[src/rtl/fp16_pkg.sv]
// Shared types and constants for the FP16 add sequencer.
// Field helpers keep the operand classification in one place.
package fp16_pkg;

  localparam int EXP_W = 5;
  localparam int MAN_W = 10;
  localparam int BIAS  = 15;

  localparam logic [15:0] QNAN = 16'h7E00;
  localparam logic [15:0] PINF = 16'h7C00;

  typedef enum logic [2:0] {
    IDLE,
    CMP,
    EXP,
    MAN,
    NORM,
    DONE
  } state_t;

  function automatic logic is_nan(input logic [15:0] x);
    return (&x[14:10]) && (|x[9:0]);
  endfunction

  function automatic logic is_inf(input logic [15:0] x);
    return (&x[14:10]) && !(|x[9:0]);
  endfunction

  // Denormals become signed zero so the hidden bit stays clear.
  function automatic logic [15:0] flush(input logic [15:0] x);
    return (x[14:10] == '0) ? {x[15], 15'b0} : x;
  endfunction

  function automatic logic [MAN_W:0] mant(input logic [15:0] x);
    return {|x[14:10], x[9:0]};
  endfunction

endpackage

[src/rtl/fp16_lzc.sv]
// Leading-zero count of an 11-bit mantissa field.
// All-zero input reports 11.
module fp16_lzc (
  input  logic [10:0] value,
  output logic [3:0]  count
);

  always_comb begin
    count = 4'd11;
    for (int i = 0; i < 11; i++) begin
      if (value[i]) count = 4'(10 - i);
    end
  end

endmodule

[src/rtl/fp16_add_sequencer.sv]
// FP16 adder controller: four passes through one external
// shared integer adder per operation.
module fp16_add_sequencer
  import fp16_pkg::*;
#(
  parameter int ADD_W = 16
) (
  input  logic             clk,
  input  logic             rst_n,
  input  logic             start_valid,
  output logic             start_ready,
  input  logic [15:0]      op_a,
  input  logic [15:0]      op_b,
  output logic             result_valid,
  input  logic             result_ready,
  output logic [15:0]      result,
  output logic [ADD_W-1:0] add_a,
  output logic [ADD_W-1:0] add_b,
  output logic             add_cin,
  input  logic [ADD_W:0]   add_sum
);

  localparam int MW = MAN_W + 1;

  state_t state;

  logic [15:0]      a_r;
  logic [15:0]      b_r;
  logic             spec_r;
  logic [15:0]      spec_val;
  logic             sign_r;
  logic [EXP_W-1:0] e_big;
  logic [EXP_W-1:0] e_small;
  logic [MW-1:0]    m_big;
  logic [MW-1:0]    m_small;
  logic [MW:0]      sum_r;

  logic             eff_sub;
  logic [3:0]       lzc;
  logic [MW-1:0]    shl;
  logic [MAN_W-1:0] man_n;
  logic signed [ADD_W-1:0] exp_adj;
  logic [15:0]      res_n;
  logic [EXP_W-1:0] diff;

  logic nan_in;
  logic inf_a;
  logic inf_b;

  fp16_lzc u_lzc (
    .value (sum_r[MW-1:0]),
    .count (lzc)
  );

  assign eff_sub = a_r[15] ^ b_r[15];
  assign diff    = add_sum[EXP_W-1:0];

  assign inf_a  = is_inf(op_a);
  assign inf_b  = is_inf(op_b);
  assign nan_in = is_nan(op_a) || is_nan(op_b)
               || (inf_a && inf_b && (op_a[15] != op_b[15]));

  always_comb begin
    add_a   = '0;
    add_b   = '0;
    add_cin = 1'b0;
    unique case (state)
      CMP: begin
        add_a   = ADD_W'(a_r[14:0]);
        add_b   = ~ADD_W'(b_r[14:0]);
        add_cin = 1'b1;
      end
      EXP: begin
        add_a   = ADD_W'(e_big);
        add_b   = ~ADD_W'(e_small);
        add_cin = 1'b1;
      end
      MAN: begin
        add_a   = ADD_W'(m_big);
        add_b   = eff_sub ? ~ADD_W'(m_small) : ADD_W'(m_small);
        add_cin = eff_sub;
      end
      NORM: begin
        add_a = ADD_W'(e_big);
        if (sum_r[MW]) begin
          add_b = ADD_W'(1);
        end else begin
          add_b   = ~ADD_W'(lzc);
          add_cin = 1'b1;
        end
      end
      default: ;
    endcase
  end

  // Adjusted exponent is signed: left shifts can push it below zero.
  assign exp_adj = $signed(add_sum[ADD_W-1:0]);
  assign shl     = sum_r[MW-1:0] << lzc;
  assign man_n   = sum_r[MW] ? sum_r[MW-1:1] : shl[MAN_W-1:0];

  always_comb begin
    if (spec_r)
      res_n = spec_val;
    else if (sum_r == '0)
      res_n = '0;
    else if (exp_adj <= 0)
      res_n = {sign_r, 15'b0};
    else if (exp_adj >= 31)
      res_n = {sign_r, PINF[14:0]};
    else
      res_n = {sign_r, exp_adj[EXP_W-1:0], man_n};
  end

  always_ff @(posedge clk or negedge rst_n) begin
    if (!rst_n) begin
      state        <= IDLE;
      start_ready  <= 1'b0;
      result_valid <= 1'b0;
      result       <= '0;
      a_r          <= '0;
      b_r          <= '0;
      spec_r       <= 1'b0;
      spec_val     <= '0;
      sign_r       <= 1'b0;
      e_big        <= '0;
      e_small      <= '0;
      m_big        <= '0;
      m_small      <= '0;
      sum_r        <= '0;
    end else begin
      unique case (state)
        IDLE: begin
          if (start_valid && start_ready) begin
            a_r         <= flush(op_a);
            b_r         <= flush(op_b);
            spec_r      <= nan_in || inf_a || inf_b;
            spec_val    <= nan_in ? QNAN : (inf_a ? op_a : op_b);
            start_ready <= 1'b0;
            state       <= CMP;
          end else begin
            start_ready <= 1'b1;
          end
        end
        CMP: begin
          if (add_sum[ADD_W]) begin
            sign_r  <= a_r[15];
            e_big   <= a_r[14:10];
            m_big   <= mant(a_r);
            e_small <= b_r[14:10];
            m_small <= mant(b_r);
          end else begin
            sign_r  <= b_r[15];
            e_big   <= b_r[14:10];
            m_big   <= mant(b_r);
            e_small <= a_r[14:10];
            m_small <= mant(a_r);
          end
          state <= EXP;
        end
        EXP: begin
          m_small <= (diff >= EXP_W'(12)) ? '0 : (m_small >> diff);
          state   <= MAN;
        end
        MAN: begin
          sum_r <= add_sum[MW:0];
          state <= NORM;
        end
        NORM: begin
          result       <= res_n;
          result_valid <= 1'b1;
          state        <= DONE;
        end
        DONE: begin
          if (result_ready) begin
            result_valid <= 1'b0;
            start_ready  <= 1'b1;
            state        <= IDLE;
          end
        end
        default: state <= IDLE;
      endcase
    end
  end

endmodule
[config.mk]
export PLATFORM = asap7
export DESIGN_NAME = fp16_add_sequencer
export DESIGN_NICKNAME = d
export VERILOG_FILES = /design/src/rtl/fp16_pkg.sv /design/src/rtl/fp16_lzc.sv /design/src/rtl/fp16_add_sequencer.sv
export SDC_FILE = /design/constraint.sdc
export NUM_CORES = 1
export LEC_CHECK = 0
export ABC_AREA = 1
export BUFFER_PORTS_ARGS = -buffer_cell BUFx2_ASAP7_75t_R
export CAP_MARGIN = 20
export CORE_AREA = 1 1 21 21.2
export CORNER = TC
export CTS_BUF_LIST = BUFx4_ASAP7_75t_R
export DETAILED_ROUTE_END_ITERATION = 8
export DIE_AREA = 0 0 22 22.2
export PLACE_DENSITY = 0.51
export SYNTH_ARGS = -nofsm -noshare
export SYNTH_HDL_FRONTEND = slang
export SYNTH_HIERARCHICAL = 1
export SYNTH_MINIMUM_KEEP_SIZE = 0
export SYNTH_SLANG_ARGS = --single-unit
[constraint.sdc]
# times in ps, capacitances in fF
create_clock -name clk -period 730 [get_ports clk]
set_clock_uncertainty 10 [all_clocks]
set_input_delay 146 -clock clk [delete_from_list [all_inputs] [get_ports clk]]
set_output_delay 146 -clock clk [all_outputs]
set_load 0.5 [all_outputs]
Word-level counts from Yosys, hierarchy flattened
Index checks and enable logic that the tools add are counted.
{"block": "op_classes", "add_sub_neg": 0, "bitwise": 5, "div_mod_pow": 0, "order_cmp": 3, "reduce_logical": 32, "shift": 2, "n_eq_ne": 8, "mux": 41, "multipliers": 0}
{"op": "$mux W16", "count": 6}
{"op": "$pmux W16 S4", "count": 1}
{"op": "$mux W15", "count": 4}
{"op": "$pmux W15 S3", "count": 1}
{"op": "$mux W11", "count": 3}
{"op": "$mux W4", "count": 8}
{"op": "$pmux W11 S2", "count": 1}
{"op": "$reduce_or A10 Y1", "count": 2}
{"op": "$pmux W3 S6", "count": 1}
{"op": "$ge A16 B6 Y1 const B", "count": 1}
{"op": "$le A16 B1 Y1 const B", "count": 1}
{"op": "$not A11 Y16", "count": 1}
{"op": "$not A15 Y16", "count": 1}
{"op": "$not A4 Y16", "count": 1}
{"op": "$not A5 Y16", "count": 1}
{"op": "$logic_not A12 Y1", "count": 1}
{"op": "$shl A11 B4 Y10", "count": 1}
{"op": "$shr A11 B5 Y11", "count": 1}
{"op": "$logic_not A5 Y1", "count": 2}
{"op": "$mux W10", "count": 1}
{"op": "$mux W5", "count": 2}
{"op": "$reduce_and A5 Y1", "count": 2}
{"op": "$reduce_or A5 Y1", "count": 2}
{"op": "$reduce_and A2 Y1", "count": 4}
{"op": "other kinds (18)", "count": 42}
{"block": "totals", "wordCells": 105, "latch_bits": 0, "memories": 0, "reg_bits": 115, "mem_bits_rw": 0, "romBits": 0}

Logic depth before layout (Yosys ltp)
Gate-level depths: netlist of run 1.
{"block": "logic_depth", "ltp_word": 17, "ltp_mapped": 16}

Cells and area by module
Netlist of run 1, hierarchy kept.
{"mod": "fp16_add_sequencer", "n_inst": 1, "area_each_um2": 116.144, "cells_each": 902, "seq_area_each_um2": 43.594}
{"mod": "fp16_lzc", "n_inst": 1, "area_each_um2": 1.881, "cells_each": 23, "seq_area_each_um2": 0.000}

Least setup slack after synthesis of run 1
OpenSTA, ideal clock, no wires.
{"block": "synth_path", "path_type": "reg2out", "start": "reg sum_r[2]", "end": "out add_b[1]", "t_required_ps": 574.0, "stages_incl_launch_ff": 9, "setup_slack_ps": 302.3, "arrival_ps": 271.7, "path_cell_list": "DFFASRHQNx1 > INVx1 > NOR2x1 > OR3x1 > NAND2x1 > AOI21x1 > BUFx2 > INVx2 > AO221x1"}
{"block": "synth_between", "elab_chain_len": 12}
{"item": "start, declared", "line_no": "fp16_add_sequencer.sv:36", "source": "logic [MW:0] sum_r;"}
{"item": "start signal, assigned", "line_no": "fp16_add_sequencer.sv:165", "source": "sum_r <= add_sum[MW:0];"}
{"item": "$mux W2", "line_no": "fp16_lzc.sv:11", "source": "if (value[i]) count = 4'(10 - i);"}
{"item": "$mux W4 (8 in series)", "line_no": "fp16_lzc.sv:11"}
{"item": "named net lzc[1]", "line_no": "fp16_add_sequencer.sv:39", "source": "logic [3:0] lzc;"}
{"item": "$not A4 Y16", "line_no": "fp16_add_sequencer.sv:88", "source": "add_b = ~ADD_W'(lzc);"}
{"item": "$mux W16", "line_no": "fp16_add_sequencer.sv:85", "source": "if (sum_r[MW]) begin"}
{"item": "$pmux W16 S4", "line_no": "fp16_add_sequencer.sv:67", "source": "unique case (state)"}
{"item": "end, declared", "line_no": "fp16_add_sequencer.sv:18", "source": "output logic [ADD_W-1:0] add_b,"}
The timed path passes the listed nets, and every way through them passes these cells.

Worst setup path after layout of run 1
{"block": "layout_path", "start": "reg state[0]", "end": "out add_b[0]"}
{"block": "layout_between", "elab_chain_len": 2, "word_cells_on_any_way": 5, "classes_between": "eq/ne (4); mux (1)"}
{"item": "start, declared", "line_no": "fp16_add_sequencer.sv:25", "source": "state_t state;"}
{"item": "start signal, assigned", "line_no": "fp16_add_sequencer.sv:116", "source": "state <= IDLE;"}
{"item": "start signal, assigned", "line_no": "fp16_add_sequencer.sv:139", "source": "state <= CMP;"}
{"item": "start signal, assigned", "line_no": "fp16_add_sequencer.sv:158", "source": "state <= EXP;"}
{"item": "$eq A3 B3 Y1 (tied with other cells)", "line_no": "fp16_add_sequencer.sv:67"}
{"item": "$pmux W16 S4 (*)", "line_no": "fp16_add_sequencer.sv:67"}
Mark *: on every way between the ends. The rest lies on a longest branch, timed or not.

==> run_results.csv, run 1 <==
group,metric,value,unit
clocking,ctsHoldBuffers,0,
clocking,postCtsSetupBuffers,0,
synth,async_reset_ff_frac,1.00,
timing,tns,0,ps
timing,setup_slack,153,ps
drt,post_drt_wl_per_cell,2.38,microns
timing,fin_hold_ws,48.7,ps
synth,synthesis.instances,925,
worst_setup_path,path_cells,"INVx1 > AND3x1 > BUFx3 > AO221x1 > BUFx2",
clocking,tritoncts,"done",
worst_setup_path,cp.arrival,421,ps
timing,slew_violations,0,
power_and_ir_drop,leakage,86.8,nW
layout,antenna_cells,0,
drt,m3WireLength,1.49,mm
timing,fin_crit,577,ps
worst_setup_path,critical_path_peak_fanout,26,
worst_hold_path,hold_class,"reg2reg",
timing,timing.fmax,1730,MHz
layout,design_area,133,sq um
global_route,grt_pass1_wl,4.54,mm
worst_setup_path,rr_worst_depth,14,
layout,layout-drive-gt1-share,0.240,
placed_design,place_area,130,sq um
floorplanning,pin_count,104,
worst_hold_path,whs_endpoint,"spec_val[11]",
drt,detail_route.iter0.violations,217,
floorplanning,dieWidth,22,microns
outcome,status,"completed",
power_and_ir_drop,vdd_drop_max,2.54,mV
floorplanning,start_util,0.296,
synth,synth-main-ff-cell,"DFFASRHQNx1",
layout,nets,1160,
worst_setup_path,r2r_start,"sum_r[4]",
floorplanning,core_area,398,sq um
layout,final_core_util,0.334,
timing,relSlewSlack,0.216,
synth,ys_ff_latch,115,
placed_design,hpwl,2.28,mm
worst_setup_path,cpMaxStageDelayCell,"AND3x1",
clocking,clkLatencyLatePin,78,ps
timing,worst_pin_slew,251,ps
job,max_cap_viol_count,0,
clocking,clockBufferDepth,2,
placed_design,placedCellCount,1236,
timing,setup_violations,0,
drt,drtPass1Iterations,4,
drt,vias,8656,
timing,finalCritPeriodShare,0.791,
worst_setup_path,end_kind,"output port",
worst_setup_path,r2r-end,"result[6]",
clocking,post_cts_resized,0,
worst_hold_path,worstHoldStart,"spec_val[11]",
drt,final_antenna_net_count,0,
timing,rsz0062_at_grt,"false",
worst_setup_path,cp_num_buf_inv,3,
synth,avgSynthCellArea,0.128,sq um
power_and_ir_drop,total_power,1.28,mW
worst_setup_path,r2r_slack,251,ps
placed_design,gp_congestion,0.550,
global_route,grt_max_degree,101,
drt,viasPerCell,6.83,
worst_setup_path,crit_type,"reg2out",
drt,m4WireLength,202,microns
power_and_ir_drop,power_density,9640,nW/um^2
worst_setup_path,crit_path_start_kind,"flop",
synth,yosysUniqueCellTypes,44,
clocking,cts.sinks,115,
worst_setup_path,max_stage_delay,89,ps
clocking,clk_pin_slew,24,ps
timing,hold_viol_final,0,
global_route,grt_pass1_vias,7794,
placed_design,place_worst_setup_slack,235,ps
synth,yosys_warnings,33,
drt,totalWireLength,3.02,mm
floorplanning,core.rowCount,74,
drt,wl_m2,1.26,mm
placed_design,io_buffer_count,102,
synth,syn_area,118,sq um
layout,area_delta_synth_final,12.7,%
global_route,grt.overflow.total,0,
worst_setup_path,critical_path.top_delay_family,"buffers and inverters",
synth,ys_seq_area_frac,0.369,
drt,drc,0,
worst_setup_path,worstPathRequired,574,ps
floorplanning,die_area,488,sq um
clocking,htreeDepth,4,
worst_hold_path,whs_path_depth,1,
global_route,grt_use_total,0.0762,
floorplanning,die_h,22.2,microns
clocking,clockRootBuffer,"BUFx4",
clocking,cts_made_buffers,17,
layout,fin_cells,1268,
-- cells in the mapped netlist (all sizes together) (16+ instances only) --
cell type | n | area [sq um]
AND2 | 42 | 3.91
AND3 | 38 | 3.34
AO21 | 105 | 9.19
AO22 | 19 | 2.49
AOI21 | 56 | 6.53
BUF | 59 | 5.44
DFFASRHQN | 115 | 43.6
INV | 121 | 5.41
NAND2 | 94 | 8.51
NOR2 | 122 | 10.9
OA21 | 35 | 3.57
OA211 | 16 | 1.87
OAI21 | 30 | 3.50
-- layout make-up --
cell class / count / area, sq um
fillers: 2077 / 265
flip-flops and latches: 115 / 43.6
well taps: 148 / 4.32
inverters: 121 / 5.44
multi-input cells: 628 / 63.5
tie cells: 116 / 5.07
clock inverters: 15 / 1.34
clock buffers: 17 / 1.74
repair buffers: 108 / 8.03
-- kinds of logic (layout without fill, tap and decap cells) --
| group | after synthesis | in the layout | share of synthesized area |
|---|---|---|---|
| AO/OA/AOI/OAI | 291 | 291 | 0.268 |
| AND/OR/NAND/NOR | 327 | 327 | 0.257 |
| XOR/XNOR | 10 | 10 | 0.0136 |
| flip-flops | 115 | 115 | 0.369 |
| buffers and inverters | 180 | 261 | 0.0919 |
| other | 2 | 116 | 0.000741 |
-- worst max-delay path by stage --
| stage | startpoint | to | cells past startpoint |
|---|---|---|---|
| floorplan | sum_r[2] | add_b[1] | 8 |
| global placement | state[0] | add_b[0] | 5 |
| detailed placement | state[0] | add_b[0] | 5 |
| CTS | state[0] | add_b[0] | 5 |
| global route | state[0] | add_b[0] | 5 |
| finish | state[0] | add_b[0] | 5 |
-- placed cells by master (no fill, tap or decap), types with 19 or more instances in the layout --
cell / synthesis / final
AOI21x1: 56 / 56
DFFASRHQNx1: 115 / 115
AO22x1: 19 / 19
TIEHIx1: 1 / 115
AND3x1: 37 / 37
NOR2x1: 118 / 118
AND2x2: 38 / 38
OAI21x1: 30 / 30
BUFx2: 35 / 101
OA21x2: 35 / 35
INVx1: 116 / 114
AO21x1: 105 / 105
NAND2x1: 89 / 89
-- flip-flops by register name, summed over array words and instances, names as in the netlist, 3 cells and up --
| signal | cells |
|---|---|
| sum_r | 12 |
| result | 16 |
| a_r | 16 |
| e_small | 5 |
| state | 3 |
| m_big | 11 |
| e_big | 5 |
| b_r | 16 |
| spec_val | 16 |
| m_small | 11 |
-- where the power goes --
| group | internal, mW | switching (mW) | leakage [nW] |
|---|---|---|---|
| Clock | 0.0517 | 0.0866 | 3.62 |
| Combinational | 0.339 | 0.403 | 63.1 |
| Sequential | 0.316 | 0.0866 | 20.1 |
-- routing by layer --
layer  share of wire  up-vias  track usage
M1                 -     3299            -
M2              0.42     4922        0.177
M3              0.49      358        0.154
M4             0.067       77       0.0251
M5             0.022        0       0.0147
M6                 0        0            0
M7                 0        -            0
No activity file was read; power rests on OpenSTA's default activity.
==> run 2: changes to the inputs <==
Settings changed: PLACE_DENSITY 0.51 to 0.53.
Clock period 730 ps to 480 ps, I/O delays scaled along.
==> run 2 against run 1 <==
Compared with the run above:
- sequential share of layout area fell by 0.42 points
- cell area rose by 1.3%
- count of clock-buffer cells in the layout rose by 1
- sequential cell count did not move
- utilization rose by 0.43 points
- global-route usage barely moved
- via count rose by 1.8%
- die area did not move
==> run_results.csv, run 2 (same netlist as run 1, synthesis figures left out) <==
group,metric,value,unit
outcome,status,"completed",
layout,area_delta_synth_final,14.2,%
drt,drc,0,
worst_setup_path,r2r-end,"result[7]",
layout,layout-drive-gt1-share,0.256,
clocking,clockRootBuffer,"BUFx4",
floorplanning,start_util,0.296,
floorplanning,die_area,488,sq um
power_and_ir_drop,vdd_drop_max,3.68,mV
clocking,clkLatencyLatePin,77,ps
power_and_ir_drop,power_density,14600,nW/um^2
timing,hold_viol_final,0,
layout,antenna_cells,0,
timing,tns,0,ps
layout,final_cell_mix,"NOR2x1, DFFASRHQNx1, TIEHIx1",
timing,timing.fmax,2150,MHz
global_route,grt_pass1_vias,7728,
worst_setup_path,r2r_start,"sum_r[1]",
power_and_ir_drop,leakage,89.2,nW
timing,rsz0062_at_grt,"false",
timing,worst_pin_slew,182,ps
worst_setup_path,end_kind,"output port",
worst_setup_path,cp.arrival,360,ps
floorplanning,dieWidth,22,microns
layout,final_common_cell,"NOR2x1",
worst_setup_path,critical_path_peak_fanout,41,
global_route,grt_use_total,0.0759,
drt,final_antenna_net_count,0,
layout,design_area,135,sq um
timing,fin_crit,466,ps
drt,drtPass1Iterations,4,
worst_setup_path,crit_path_start_kind,"flop",
worst_hold_path,hold_class,"in2async",
drt,vias,8816,
timing,slew_violations,0,
job,max_cap_viol_count,0,
placed_design,place_area,131,sq um
worst_setup_path,worstPathRequired,374,ps
layout,nets,1181,
clocking,clk_pin_slew,24,ps
floorplanning,pin_count,104,
power_and_ir_drop,total_power,1.97,mW
timing,relSlewSlack,0.432,
global_route,grt_pass1_wl,4.55,mm
drt,totalWireLength,3.06,mm
placed_design,placedCellCount,1245,
drt,post_drt_wl_per_cell,2.38,microns
worst_setup_path,crit_type,"reg2out",
floorplanning,die_h,22.2,microns
clocking,tritoncts,"done",
global_route,grt.overflow.total,0,
placed_design,io_buffer_count,102,
floorplanning,core_area,398,sq um
floorplanning,core.rowCount,74,
clocking,htreeDepth,4,
timing,setup_violations,0,
worst_setup_path,r2r_slack,56,ps
clocking,clockBufferDepth,2,
clocking,cts_made_buffers,17,
layout,fill_cells,1999,
worst_setup_path,rr_worst_depth,15,
placed_design,hpwl,2.36,mm
timing,finalCritPeriodShare,0.970,
clocking,cts.sinks,115,
clocking,ctsHoldBuffers,0,
global_route,grt_max_degree,51,
placed_design,gp_congestion,0.549,
timing,fin_hold_ws,17.9,ps
drt,detail_route.iter0.violations,183,
drt,viasPerCell,6.85,
layout,fin_cells,1287,
-- run 2: cell count changes in the layout (fill, tap and decap cells not counted), sizes merged --
| cell | delta |
|---|---|
| INV | -3 |
| BUF | +22 |
-- run 2: worst max-delay path, stage by stage, from the launching register on --
cell and delay, ps:
DFFASRHQNx1 80, INVx1 30, AND3x1 41, BUFx3 54, AO22x1 40, BUFx2 21
-- run 2: how the worst max path moves through the flow --
stage | cells after the start | from | slack (ps) | to
2_1_floorplan | 8 | sum_r[2] | 102 | add_b[1]
4_1_cts | 7 | b_r[15] | 2 | add_b[3]
3_5_place_dp | 14 | sum_r[1] | 47 | result[7]
5_1_grt | 5 | state[0] | 0.8 | add_a[9]
6_report | 5 | state[0] | 14 | add_a[9]
3_3_place_gp | 14 | sum_r[1] | 50 | result[7]
-- run 2: power breakdown --
group | leakage, nW | switching [mW] | internal, mW
Combinational | 66.0 | 0.641 | 0.544
Sequential | 20.1 | 0.117 | 0.481
Clock | 3.04 | 0.115 | 0.0754
-- run 2: stage by stage --
step / setup slack [ps] / util
3_3_place_gp: 50.1 / 0.329
3_5_place_dp: 46.9 / 0.329
6_report: 14.4 / 0.338
4_1_cts: 2.28 / 0.337
2_1_floorplan: 102 / -
5_1_grt: 0.755 / 0.338
-- run 2: layout make-up --
| type | count | area [sq um] | area share |
|---|---|---|---|
| clock buffers | 18 | 1.84 | 0.0136 |
| tie cells | 116 | 5.07 | 0.0377 |
| well taps | 148 | 4.32 | 0.0320 |
| multi-input cells | 628 | 63.6 | 0.472 |
| inverters | 121 | 5.45 | 0.0405 |
| clock inverters | 12 | 0.860 | 0.00638 |
| repair buffers | 129 | 9.99 | 0.0741 |
| flip-flops and latches | 115 | 43.6 | 0.324 |
-- run 2: routing by layer --
metal  routed length, microns  GRT usage
M7                          0          0
M6                          0          0
M5                         91     0.0189
M4                        216     0.0216
M3                       1480      0.150
M2                       1270      0.181
-- run 2: timing repair --
action,in CTS,in global routing
endpoints found under the setup margin,2,8
setup buffers,5,7
pin swaps,0,1
gates resized for setup,1,3
==> run 3: changes to the inputs <==
--- a/config.mk
+++ b/config.mk
@@ -15,4 +15,5 @@
 export DIE_AREA = 0 0 22 22.2
 export PLACE_DENSITY = 0.53
+export RECOVER_POWER = 50
 export SYNTH_ARGS = -nofsm -noshare
 export SYNTH_HDL_FRONTEND = slang
--- a/constraint.sdc
+++ b/constraint.sdc
@@ -4,3 +4,3 @@
 set_input_delay 96 -clock clk [delete_from_list [all_inputs] [get_ports clk]]
 set_output_delay 96 -clock clk [all_outputs]
-set_load 0.5 [all_outputs]
+set_load 1 [all_outputs]
==> run 3 against run 2 <==
Compared with the run above:
- sequential cell count is the same
- count of clock-buffer cells in the layout shrank 1
- critical path depth grew 1
- final cell count grew 0.47%
- highest routed layer unchanged
- global-route usage is essentially flat
- critical endpoint is now add_b[2]
- setup slack lost 4.6 ps
- die area is the same
- worst hold slack gained 13 ps
- cell area grew 0.31%
- critical path type unchanged
- largest power group unchanged
- non-clock buffer count grew 4
==> run_results.csv, run 3 (same netlist as run 1, synthesis figures left out) <==
group,metric,value,unit
outcome,status,"completed",
global_route,grt_use_total,0.0757,
clocking,clockBufferDepth,2,
timing,fin_hold_ws,30.7,ps
worst_setup_path,end_kind,"output port",
drt,m4WireLength,210,microns
timing,worst_pin_slew,307,ps
drt,m3WireLength,1.49,mm
floorplanning,pin_count,104,
drt,detail_route.iter0.violations,201,
timing,timing.fmax,2130,MHz
worst_setup_path,worstPathRequired,374,ps
worst_setup_path,crit_type,"reg2out",
drt,drc,0,
layout,area_delta_synth_final,14.5,%
timing,setup_violations,0,
layout,final_cell_mix,"NOR2x1, DFFASRHQNx1, TIEHIx1",
floorplanning,die_area,488,sq um
drt,post_drt_wl_per_cell,2.36,microns
global_route,grt_pass1_vias,7802,
drt,vias,8785,
layout,nets,1185,
worst_hold_path,hold_class,"in2reg",
power_and_ir_drop,vdd_drop_max,3.65,mV
placed_design,io_buffer_count,102,
layout,antenna_cells,0,
drt,totalWireLength,3.05,mm
clocking,clkLatencyLatePin,77,ps
worst_setup_path,max_stage_delay,81,ps
drt,wl_m2,1.26,mm
floorplanning,dieWidth,22,microns
worst_setup_path,cp_num_buf_inv,3,
floorplanning,die_h,22.2,microns
global_route,grt_pass1_wl,4.51,mm
floorplanning,core.rowCount,74,
clocking,cts_made_buffers,17,
worst_setup_path,critical_path.top_delay_family,"buffers and inverters",
clocking,cts.sinks,115,
timing,hold_viol_final,0,
worst_setup_path,cp.arrival,364,ps
clocking,tritoncts,"done",
worst_setup_path,cpMaxStageDelayCell,"DFFASRHQNx1",
worst_setup_path,crit_path_start_kind,"flop",
worst_setup_path,critical_path_peak_fanout,26,
drt,drtPass1Iterations,4,
layout,final_common_cell,"NOR2x1",
power_and_ir_drop,leakage,89.6,nW
drt,viasPerCell,6.79,
timing,finalCritPeriodShare,0.980,
global_route,grt_max_degree,69,
drt,final_antenna_net_count,0,
timing,tns,0,ps
worst_setup_path,path_cells,"INVx1 > AND3x1 > BUFx3 > AO22x1 > AO221x1 > BUFx2",
floorplanning,start_util,0.296,
timing,rsz0062_at_grt,"true",
placed_design,gp_congestion,0.553,
layout,layout-drive-gt1-share,0.261,
power_and_ir_drop,power_density,14800,nW/um^2
clocking,ctsHoldBuffers,0,
global_route,grt.overflow.total,0,
timing,relSlewSlack,0.0422,
placed_design,hpwl,2.35,mm
job,max_cap_viol_count,0,
timing,slew_violations,0,
clocking,clockRootBuffer,"BUFx4",
clocking,clk_pin_slew,22,ps
floorplanning,core_area,398,sq um
clocking,htreeDepth,4,
timing,fin_crit,470,ps
## run 3: cell count changes in the layout (fill, tap and decap cells not counted), moves of 2 or more
| cell | delta |
|---|---|
| BUFx6f | -2 |
| INVx2 | +2 |
| BUFx2 | +5 |
| INVx6 | +2 |
## run 3: what timing repair did
| item | CTS | global route |
|---|---|---|
| resized for setup | 1 | 5 |
| setup buffers | 4 | 9 |
| endpoints found under the setup margin | 2 | 13 |
## run 3: final timing paths
kind	start	end	slack (ps)	cells past startpoint
setup / recovery	state[0]	add_b[2]	10	6
hold / removal	op_a[13]	a_r[13]	31	2
setup reg to reg	sum_r[1]	result[7]	88	14
hold reg to reg	m_big[10]	m_big[10]	49	1
max in group asynchronous	rst_n	a_r[12]	197	2
min in group asynchronous	rst_n	m_small[6]	36	1
## run 3: area by class of cell
cell class | count | area, sq um
clock buffer | 17 | 1.74
multi-input combinational | 628 | 63.7
sequential | 115 | 43.6
inverter | 121 | 5.45
tap | 148 | 4.32
fill | 2036 | 263
tie | 116 | 5.07
timing repair buffer | 133 | 10.2
clock inverter | 15 | 1.14
## run 3: stage by stage
stage / power, mW / std cells / util / instance area, sq um / setup slack, ps
after floorplan: 1.57 / 1039 / - / 123 / 99.7
after global placement: 1.79 / 1248 / 0.329 / 131 / 63.6
after detailed placement: 1.79 / 1248 / 0.329 / 131 / 64.2
after CTS: 1.99 / 1284 / 0.338 / 134 / 1.01
after global routing: 2.09 / 1293 / 0.340 / 135 / -5.33
final: 2.00 / 1293 / 0.340 / 135 / 9.77
## run 3: metal layers
metal / vias up / part of all wire / track usage
M1: 3348 / - / -
M2: 4963 / 0.41 / 0.178
M3: 406 / 0.49 / 0.152
M4: 68 / 0.069 / 0.0212
M5: 0 / 0.029 / 0.0179
M6: 0 / 0 / 0
M7: - / 0 / 0
## run 3: where the power goes
| group | internal, mW | switching (mW) | leakage (nW) | total, mW |
|---|---|---|---|---|
| combinational | 0.547 | 0.659 | 66.2 | 1.21 |
| clock | 0.0749 | 0.122 | 3.26 | 0.196 |
| sequential | 0.481 | 0.115 | 20.1 | 0.596 |
| total | 1.10 | 0.896 | 89.6 | 2.00 |
